## src/rtl/mips_ctrl_pkg.sv

```systemverilog
// Shared encodings for the multi-cycle MIPS controller:
// FSM states, supported opcodes and datapath select codes.
package mips_ctrl_pkg;

    typedef enum logic [3:0] {
        S_IDLE      = 4'd0,
        S_FETCH     = 4'd1,
        S_DECODE    = 4'd2,
        S_MEM_ADDR  = 4'd3,
        S_MEM_READ  = 4'd4,
        S_MEM_WB    = 4'd5,
        S_MEM_WRITE = 4'd6,
        S_EXECUTE   = 4'd7,
        S_ALU_WB    = 4'd8,
        S_BRANCH    = 4'd9,
        S_JUMP      = 4'd10,
        S_ADDI_EXEC = 4'd11,
        S_ADDI_WB   = 4'd12,
        S_JAL       = 4'd13
    } state_t;

    localparam logic [5:0] OP_RTYPE = 6'h00;
    localparam logic [5:0] OP_J     = 6'h02;
    localparam logic [5:0] OP_JAL   = 6'h03;
    localparam logic [5:0] OP_BEQ   = 6'h04;
    localparam logic [5:0] OP_BNE   = 6'h05;
    localparam logic [5:0] OP_ADDI  = 6'h08;
    localparam logic [5:0] OP_LW    = 6'h23;
    localparam logic [5:0] OP_SW    = 6'h2B;

    localparam logic [1:0] ALU_ADD   = 2'd0;
    localparam logic [1:0] ALU_SUB   = 2'd1;
    localparam logic [1:0] ALU_FUNCT = 2'd2;

    localparam logic [1:0] SRCB_RT     = 2'd0;
    localparam logic [1:0] SRCB_FOUR   = 2'd1;
    localparam logic [1:0] SRCB_IMM    = 2'd2;
    localparam logic [1:0] SRCB_IMM_SH = 2'd3;

    localparam logic [1:0] PCSRC_ALU    = 2'd0;
    localparam logic [1:0] PCSRC_ALUOUT = 2'd1;
    localparam logic [1:0] PCSRC_JUMP   = 2'd2;

    localparam logic [1:0] DST_RT = 2'd0;
    localparam logic [1:0] DST_RD = 2'd1;
    localparam logic [1:0] DST_RA = 2'd2;

    localparam logic [1:0] M2R_ALU = 2'd0;
    localparam logic [1:0] M2R_MDR = 2'd1;
    localparam logic [1:0] M2R_PC  = 2'd2;

    function automatic logic is_legal(input logic [5:0] op);
        return op == OP_RTYPE || op == OP_LW || op == OP_SW ||
               op == OP_BEQ || op == OP_BNE || op == OP_ADDI ||
               op == OP_J || op == OP_JAL;
    endfunction

endpackage

```

## src/rtl/mips_multicycle_ctrl.sv

```systemverilog
// Moore sequencer for the shared multi-cycle MIPS datapath, with a
// retired-instruction counter and a sticky illegal-opcode flag.
module mips_multicycle_ctrl
    import mips_ctrl_pkg::*;
#(
    parameter int COUNT_W = 32
) (
    input  logic               clk,
    input  logic               rst_n,
    input  logic [5:0]         opcode,
    input  logic               zero,
    input  logic               mem_ready,
    output logic               pc_en,
    output logic               iord,
    output logic               mem_read,
    output logic               mem_write,
    output logic               ir_write,
    output logic               reg_write,
    output logic [1:0]         reg_dst,
    output logic [1:0]         mem_to_reg,
    output logic               alu_src_a,
    output logic [1:0]         alu_src_b,
    output logic [1:0]         alu_op,
    output logic [1:0]         pc_source,
    output logic [3:0]         state,
    output logic [COUNT_W-1:0] instr_count,
    output logic               illegal
);

    state_t state_q;
    state_t state_d;
    logic   retire;

    assign state = state_q;

    always_ff @(posedge clk or negedge rst_n) begin
        if (!rst_n) state_q <= S_IDLE;
        else        state_q <= state_d;
    end

    always_comb begin
        state_d = state_q;
        unique case (state_q)
            S_IDLE:      state_d = S_FETCH;
            S_FETCH:     if (mem_ready) state_d = S_DECODE;
            S_DECODE: begin
                unique case (opcode)
                    OP_RTYPE:      state_d = S_EXECUTE;
                    OP_LW, OP_SW:  state_d = S_MEM_ADDR;
                    OP_BEQ, OP_BNE: state_d = S_BRANCH;
                    OP_ADDI:       state_d = S_ADDI_EXEC;
                    OP_J:          state_d = S_JUMP;
                    OP_JAL:        state_d = S_JAL;
                    default:       state_d = S_FETCH;
                endcase
            end
            S_MEM_ADDR:  state_d = (opcode == OP_SW) ? S_MEM_WRITE : S_MEM_READ;
            S_MEM_READ:  if (mem_ready) state_d = S_MEM_WB;
            S_MEM_WRITE: if (mem_ready) state_d = S_FETCH;
            S_EXECUTE:   state_d = S_ALU_WB;
            S_ADDI_EXEC: state_d = S_ADDI_WB;
            S_MEM_WB, S_ALU_WB, S_BRANCH,
            S_ADDI_WB, S_JUMP, S_JAL: state_d = S_FETCH;
            default:     state_d = S_IDLE;
        endcase
    end

    // Strobes decode straight from the state register so reset kills them at once.
    always_comb begin
        pc_en      = 1'b0;
        iord       = 1'b0;
        mem_read   = 1'b0;
        mem_write  = 1'b0;
        ir_write   = 1'b0;
        reg_write  = 1'b0;
        reg_dst    = DST_RT;
        mem_to_reg = M2R_ALU;
        alu_src_a  = 1'b0;
        alu_src_b  = SRCB_RT;
        alu_op     = ALU_ADD;
        pc_source  = PCSRC_ALU;
        unique case (state_q)
            S_FETCH: begin
                mem_read  = 1'b1;
                alu_src_b = SRCB_FOUR;
                ir_write  = mem_ready;
                pc_en     = mem_ready;
            end
            S_DECODE:    alu_src_b = SRCB_IMM_SH;
            S_MEM_ADDR, S_ADDI_EXEC: begin
                alu_src_a = 1'b1;
                alu_src_b = SRCB_IMM;
            end
            S_MEM_READ: begin
                mem_read = 1'b1;
                iord     = 1'b1;
            end
            S_MEM_WB: begin
                reg_write  = 1'b1;
                mem_to_reg = M2R_MDR;
            end
            S_MEM_WRITE: begin
                mem_write = 1'b1;
                iord      = 1'b1;
            end
            S_EXECUTE: begin
                alu_src_a = 1'b1;
                alu_op    = ALU_FUNCT;
            end
            S_ALU_WB: begin
                reg_write = 1'b1;
                reg_dst   = DST_RD;
            end
            S_BRANCH: begin
                alu_src_a = 1'b1;
                alu_op    = ALU_SUB;
                pc_source = PCSRC_ALUOUT;
                pc_en     = (opcode == OP_BNE) ? ~zero : zero;
            end
            S_ADDI_WB:   reg_write = 1'b1;
            S_JUMP: begin
                pc_en     = 1'b1;
                pc_source = PCSRC_JUMP;
            end
            S_JAL: begin
                pc_en      = 1'b1;
                pc_source  = PCSRC_JUMP;
                reg_write  = 1'b1;
                reg_dst    = DST_RA;
                mem_to_reg = M2R_PC;
            end
            default: ;
        endcase
    end

    always_comb begin
        retire = 1'b0;
        if (state_d == S_FETCH) begin
            unique case (state_q)
                S_MEM_WB, S_MEM_WRITE, S_ALU_WB, S_BRANCH,
                S_ADDI_WB, S_JUMP, S_JAL: retire = 1'b1;
                default: retire = 1'b0;
            endcase
        end
    end

    always_ff @(posedge clk or negedge rst_n) begin
        if (!rst_n) begin
            instr_count <= '0;
            illegal     <= 1'b0;
        end else begin
            if (retire)
                instr_count <= instr_count + COUNT_W'(1);
            if (state_q == S_DECODE && !is_legal(opcode))
                illegal <= 1'b1;
        end
    end

endmodule

```

## config.mk

```make
export PLATFORM = asap7
export DESIGN_NAME = mips_multicycle_ctrl
export DESIGN_NICKNAME = d
export VERILOG_FILES = /design/src/rtl/mips_ctrl_pkg.sv /design/src/rtl/mips_multicycle_ctrl.sv
export SDC_FILE = /design/constraint.sdc
export NUM_CORES = 1
export LEC_CHECK = 0
export ABC_AREA = 1
export BUFFER_PORTS_ARGS = -buffer_cell BUFx4_ASAP7_75t_R
export CAP_MARGIN = 15
export CORE_ASPECT_RATIO = 1.75
export CORE_MARGIN = 1
export CORE_UTILIZATION = 50
export CORNER = TC
export DETAILED_ROUTE_END_ITERATION = 10
export PLACE_DENSITY = 0.81
export SLEW_MARGIN = 20
export SYNTH_ARGS = -nofsm -noshare
export SYNTH_HDL_FRONTEND = slang
export SYNTH_SLANG_ARGS = --single-unit
```

## constraint.sdc

```tcl
# times in ps, capacitances in fF
create_clock -name clk -period 955 [get_ports clk]
set_clock_uncertainty 20 [all_clocks]
set_input_delay 0 -clock clk [delete_from_list [all_inputs] [get_ports clk]]
set_output_delay 0 -clock clk [all_outputs]
set_load 3 [all_outputs]
```

==> flow_summary_export.csv, run 1 <==
group,metric,value,unit
worst_setup_path,path_buf_inv,3,
synth,synth-xor-area-share,8.67,%
synth,synth-compound-area-share,11.8,%
grt,grt_max_degree,38,
floorplanning,dieWidth,9.03,um
clock_network,htreeDepth,2,
synth,yosys_register_bits,37,
clock_network,cts_root_buf,"BUFx4",
worst_setup_path,slowest_delay,86,ps
place,place_congestion,0.563,
synth,syn_area,43.2,um2
worst_setup_path,cp_max_fo,28,
layout,drive_gt1_share,34.0,%
timing,tightest_slew,169,ps
route,dr_wl_m3,550,um
worst_setup_path,cpMostUsedCell,"INVx4",
worst_setup_path,required,972,ps
clock_network,clock_path_buffers,2,
route,viasPerCell,5.82,
route,wl_m2,269,um
timing,rsz0062_at_grt,"false",
synth,yosysWarnings,1,
clock_network,clock_sinks,37,
floorplanning,dieHeight,14.3,um
floorplanning,rows,45,
worst_setup_path,r2r_end,"instr_count[29]$_DFFE_PN0P_",
place,post-place-ws,536,ps
worst_setup_path,cp_top_family,"simple AND/OR/NAND/NOR gates",
layout,final_common_cell,"BUFx4",
floorplanning,die_area,129,um2
synth,yosysUniqueCellTypes,30,
worst_setup_path,worst-setup-path-type,"flip-flop to flip-flop",
floorplanning,start_util,51.0,%
synth,synth_area_leaders,"DFFASRHQNx1 (32%), NOR2x1 (9.1%), NAND2x1 (7.3%)",
grt,grt_pass1_vias,3215,
worst_setup_path,crit_start,"state[0]$_DFF_PN0_",
route,drtIter0Drc,41,
grt,grt_first_pass_wirelength,1490,um
grt,grt.total_usage,9.27,%
clock_network,clock_latency,57,ps
floorplanning,fp.coreArea,84.6,um2
clock_network,cts_setup_buffers,0,
timing,finalWorstSetupSlack,532,ps
outcome,outcome,"completed",
pwr,cellPowerDensity,3460,nW/um2
layout,final_area,55.4,um2
timing,drv_slew,0,
worst_setup_path,crit_chain,"INVx3, NOR2x2, AND2x4, INVx4, NOR2x1, AOI21x1, NAND2x2, INVx4, OAI21x1, NAND2x1",
place,place_hpwl,741,um
route,drc,0,
route,wl_per_cell,1.67,um
route,antenna_left,0,
worst_setup_path,worstSetupStartpointType,"flip-flop",
timing,slew_headroom,47.0,%
layout,n_antenna_cell,0,
synth,synth_fa_ha_area_share,0,%
synth,synthSimpleGateAreaFrac,38.9,%
timing,fin_crit,423,ps
place,numPortBuffers,63,
pwr,ir_drop,1.26,mV
timing,fmax,2360,MHz
layout,layout_common_cells,"BUFx4 (68), INVx1 (56), NOR2x1 (45)",
floorplanning,io_pins,64,
route,wirelength,929,um
synth,ys_seq_area_share,32.5,%
clock_network,clk_pin_slew,23,ps
worst_setup_path,regToRegSetupSlack,532,ps
worst_setup_path,cp_num_cells,10,
synth,syn_avg_cell_area,0.124,um2
pwr,p_leak,0.0472,uW
worst_setup_path,r2r_start,"state[0]$_DFF_PN0_",
clock_network,cts_tree,"done",
timing,hold_viol_final,0,
timing,setup-violations-final,0,
synth,synth_top_area_share,32.5,%
worst_setup_path,cp-end-kind,"flip-flop",
synth,synth_cells,348,
layout,layout.nets,474,
route,wl_m4,83,um
timing,setup_tns,0,ps
route,via_count,3231,
worst_setup_path,rr_worst_depth,10,
clock_network,cts_buffers,5,
worst_setup_path,cp_slowest_cell,"DFFASRHQNx1",
synth,yosys.area.top_type,"DFFASRHQNx1",
grt,gr-total-overflow,0,
worst_hold_path,holdCritPathClass,"input port to flip-flop",
worst_setup_path,endpoint,"instr_count[29]$_DFFE_PN0P_",
timing,timing.final.crit_share,44.3,%
layout,area_growth,28.3,%
route,first_pass_iters,2,
run,max-cap-violations,0,
worst_setup_path,worstPathArrival,440,ps
place,dpl_cell_area,53.2,um2
synth,synth_comb_area_leader,"simple AND/OR/NAND/NOR gates",
## timing repair
| action | 4_1_cts | 5_1_grt |
|---|---|---|
| hold endpoints to repair | 42 | 0 |
| gates resized for setup | 0 | 0 |
| hold buffers | 16 | 0 |
## cell usage after synthesis
cell,number
OR5x1,1
TIEHIx1,1
NOR2x1,45
OR4x1,1
INVx4,2
XOR2x1,4
AND4x1,3
INVx1,56
XOR2x2,19
INVx3,1
NAND3x1,9
NAND2x1,36
OR3x1,4
BUFx3,2
OAI21x1,13
NOR3x1,9
AND2x2,33
INVx2,3
DFFASRHQNx1,37
NAND2x2,2
NOR2x2,6
AOI21x1,8
AND3x1,20
OA21x2,2
AND2x4,1
BUFx2,2
OA211x2,2
AO21x1,23
BUFx6f,2
AOI221x1,1
## layer usage
metal	track usage (%)	vias to the layer above
M1	-	1268
M2	15.6	1754
M3	22.5	177
M4	3.06	30
M5	2.93	2
M6	0	0
M7	0	-
## how the worst min path moves through the flow
stage                     startpoint                     endpoint  depth (start not counted)
after floorplan                rst_n          illegal$_DFFE_PN0P_                          0
after global placement         rst_n  instr_count[16]$_DFFE_PN0P_                          1
after detailed placement       rst_n  instr_count[28]$_DFFE_PN0P_                          1
after CTS                  mem_ready           state[1]$_DFF_PN0_                          6
after global routing       mem_ready           state[1]$_DFF_PN0_                          6
final                      mem_ready           state[1]$_DFF_PN0_                          6
## state kept, by name (all words and copies together), names as in the netlist
register,flops
illegal,1
instr_count,32
state,4
## report_power, final
group          switching [uW]  internal [uW]
Combinational            63.1           44.3
Clock                    15.6           20.8
Sequential               8.65           39.6
Total                    87.4            105
## logic make-up after synthesis
kind of cell | after synthesis
AND/OR/NAND/NOR | 170
buffers and inverters | 68
AO/OA/AOI/OAI | 49
flip-flops | 37
XOR/XNOR | 23
other | 1
## final cells by class
| type | count | area, um2 |
|---|---|---|
| tie cells | 37 | 1.62 |
| clock buffers | 8 | 1.06 |
| well taps | 90 | 2.62 |
| repair buffers | 79 | 7.60 |
| multi-input cells | 242 | 25.6 |
| fillers | 473 | 29.2 |
| inverters | 62 | 2.87 |
| flip-flops and latches | 37 | 14.0 |
## stage by stage
stage               instances  hold slack [ps]  utilization, %  power [uW]
floorplan                 384            -41.2               -         128
global placement          531             1.97            62.9         154
detailed placement        531             1.71            62.9         155
CTS                       555             1.37            65.5         193
global route              555             6.01            65.5         199
finish                    555             5.66            65.5         192
## worst min-delay path: stages
cell,delay (ps)
BUFx2,14
BUFx4,23
INVx1,16
AOI221x1,18
NAND2x1,9
BUFx2,17
No activity file was read; power rests on OpenSTA's default activity.
==> run 2, diff against run 1 <==
Clock period 955 ps to 390 ps, I/O delays scaled along.
==> flow_summary_export.csv, run 2 (synthesis results as in run 1) <==
group,metric,value,unit
outcome,outcome,"completed",
grt,use_m4,3.06,%
timing,tightest_slew,166,ps
timing,fmax,2820,MHz
worst_setup_path,r2r_start,"state[2]$_DFF_PN0_",
worst_setup_path,cp-end-kind,"flip-flop",
layout,largest_register,"instr_count",
worst_setup_path,crit_chain,"INVx2, NOR2x1, AND2x2, NOR2x1, NAND2x2, NAND2x2, BUFx3, AND2x2, AO21x1",
route,wl_per_cell,1.64,um
worst_setup_path,r2r_end,"instr_count[18]$_DFFE_PN0P_",
worst_hold_path,holdCritPathClass,"input port to asynchronous set/reset pin",
clock_network,ctsResizeCount,0,
grt,use_m3,22.1,%
route,antenna_left,0,
layout,layout_common_cells,"BUFx4 (68), INVx1 (56), NOR2x1 (45)",
worst_setup_path,cp_slowest_cell,"DFFASRHQNx1",
timing,setup_tns,0,ps
layout,n_antenna_cell,0,
clock_network,clock_latency,56,ps
worst_setup_path,required,410,ps
route,viasPerCell,5.69,
clock_network,htreeDepth,2,
grt,grt.busiest_layer,"M3",
grt,gr-total-overflow,0,
floorplanning,die_area,129,um2
timing,drv_slew,0,
worst_setup_path,cp_top_family,"simple AND/OR/NAND/NOR gates",
worst_setup_path,path_buf_inv,2,
timing,setup-violations-final,0,
timing,timing.final.crit_share,91.1,%
place,numPortBuffers,63,
timing,fin_crit,355,ps
route,drtIter0Drc,42,
pwr,ir_drop,2.26,mV
grt,grt_util_m2,15.6,%
pwr,p_leak,0.0472,uW
clock_network,cts_root_buf,"BUFx4",
route,first_pass_iters,2,
place,place_hpwl,747,um
timing,hold_viol_final,0,
worst_setup_path,endpoint,"instr_count[18]$_DFFE_PN0P_",
worst_setup_path,crit_start,"state[2]$_DFF_PN0_",
timing,slew_headroom,48.1,%
layout,drive_gt1_share,34.3,%
route,via_count,3168,
floorplanning,start_util,51.0,%
route,wirelength,915,um
floorplanning,dieHeight,14.3,um
clock_network,cts_tree,"done",
layout,area_growth,28.3,%
floorplanning,dieWidth,9.03,um
clock_network,clock_path_buffers,2,
clock_network,cts_buffers,5,
worst_setup_path,worst-setup-path-type,"flip-flop to flip-flop",
worst_setup_path,cp_num_cells,9,
layout,largest_reg_flops,32,
grt,grt.total_usage,9.13,%
floorplanning,io_pins,64,
worst_setup_path,cp_max_fo,11,
worst_setup_path,slowest_delay,77,ps
floorplanning,rows,45,
worst_setup_path,worstSetupStartpointType,"flip-flop",
run,max-cap-violations,0,
grt,grt_first_pass_wirelength,1500,um
layout,final_area,55.4,um2
place,dpl_cell_area,53.6,um2
clock_network,clock_sinks,37,
layout,final_common_cell,"BUFx4",
pwr,cellPowerDensity,8350,nW/um2
layout,post-route-util,65.5,%
clock_network,clk_pin_slew,21,ps
place,place_congestion,0.552,
route,drc,0,
worst_setup_path,worstPathArrival,375,ps
grt,grt_pass1_vias,3232,
timing,rsz0062_at_grt,"false",
worst_setup_path,rr_worst_depth,9,
worst_setup_path,regToRegSetupSlack,35,ps
grt,grt_max_degree,38,
layout,layout.nets,477,
floorplanning,fp.coreArea,84.6,um2
[run 2: through the flow]
step	power [uW]	hold slack [ps]	std cells	setup WS (ps)
2_1_floorplan	313	-41.2	384	43.7
3_3_place_gp	386	1.22	535	44.6
3_5_place_dp	389	0.621	535	37.6
4_1_cts	463	4.86	557	34.6
5_1_grt	479	7.04	557	19.2
6_report	463	4.60	557	34.8
[run 2: report_power, final]
part	internal [uW]	switching, uW	leakage [uW]
Combinational	117	160	0.0407
Clock	34.3	35.7	0.000904
Sequential	97.0	19.2	0.00562
Total	248	215	0.0472
[run 2: repair_timing]
action | in CTS | in global routing
setup buffers | 0 | 0
endpoints found under the hold margin | 41 | 0
hold buffers | 15 | 0
[run 2: worst register-to-register path, stage by stage (launching register included)]
cell and delay, ps:
DFFASRHQNx1 77, INVx2 27, NOR2x1 25, AND2x2 30, NOR2x1 17, NAND2x2 21, NAND2x2 35, BUFx3 44
AND2x2 29, AO21x1 16
[run 2: worst min-delay path by stage]
stage,start,end,slack (ps),cells past startpoint
5_1_grt,opcode[5],state[1]$_DFF_PN0_,7,6
4_1_cts,rst_n,instr_count[16]$_DFFE_PN0P_,5,4
3_3_place_gp,rst_n,instr_count[28]$_DFFE_PN0P_,1,1
2_1_floorplan,rst_n,illegal$_DFFE_PN0P_,-41,0
3_5_place_dp,rst_n,instr_count[16]$_DFFE_PN0P_,0.6,1
6_report,rst_n,instr_count[28]$_DFFE_PN0P_,5,4
[run 2: layer usage]
layer / vias to the layer above / wire (um)
M5: 0 / 23
M2: 1730 / 276
M4: 29 / 74
M6: 0 / 0
M3: 137 / 541
M1: 1272 / -
M7: - / 0
[run 2: final cells by class]
type                       count  area, um2
clock buffer                   7      0.758
multi-input combinational    242       25.6
tap                           90       2.62
inverter                      62       2.87
sequential                    37       14.0
fill                         474       29.2
timing repair buffer          82       7.87
tie                           37       1.62
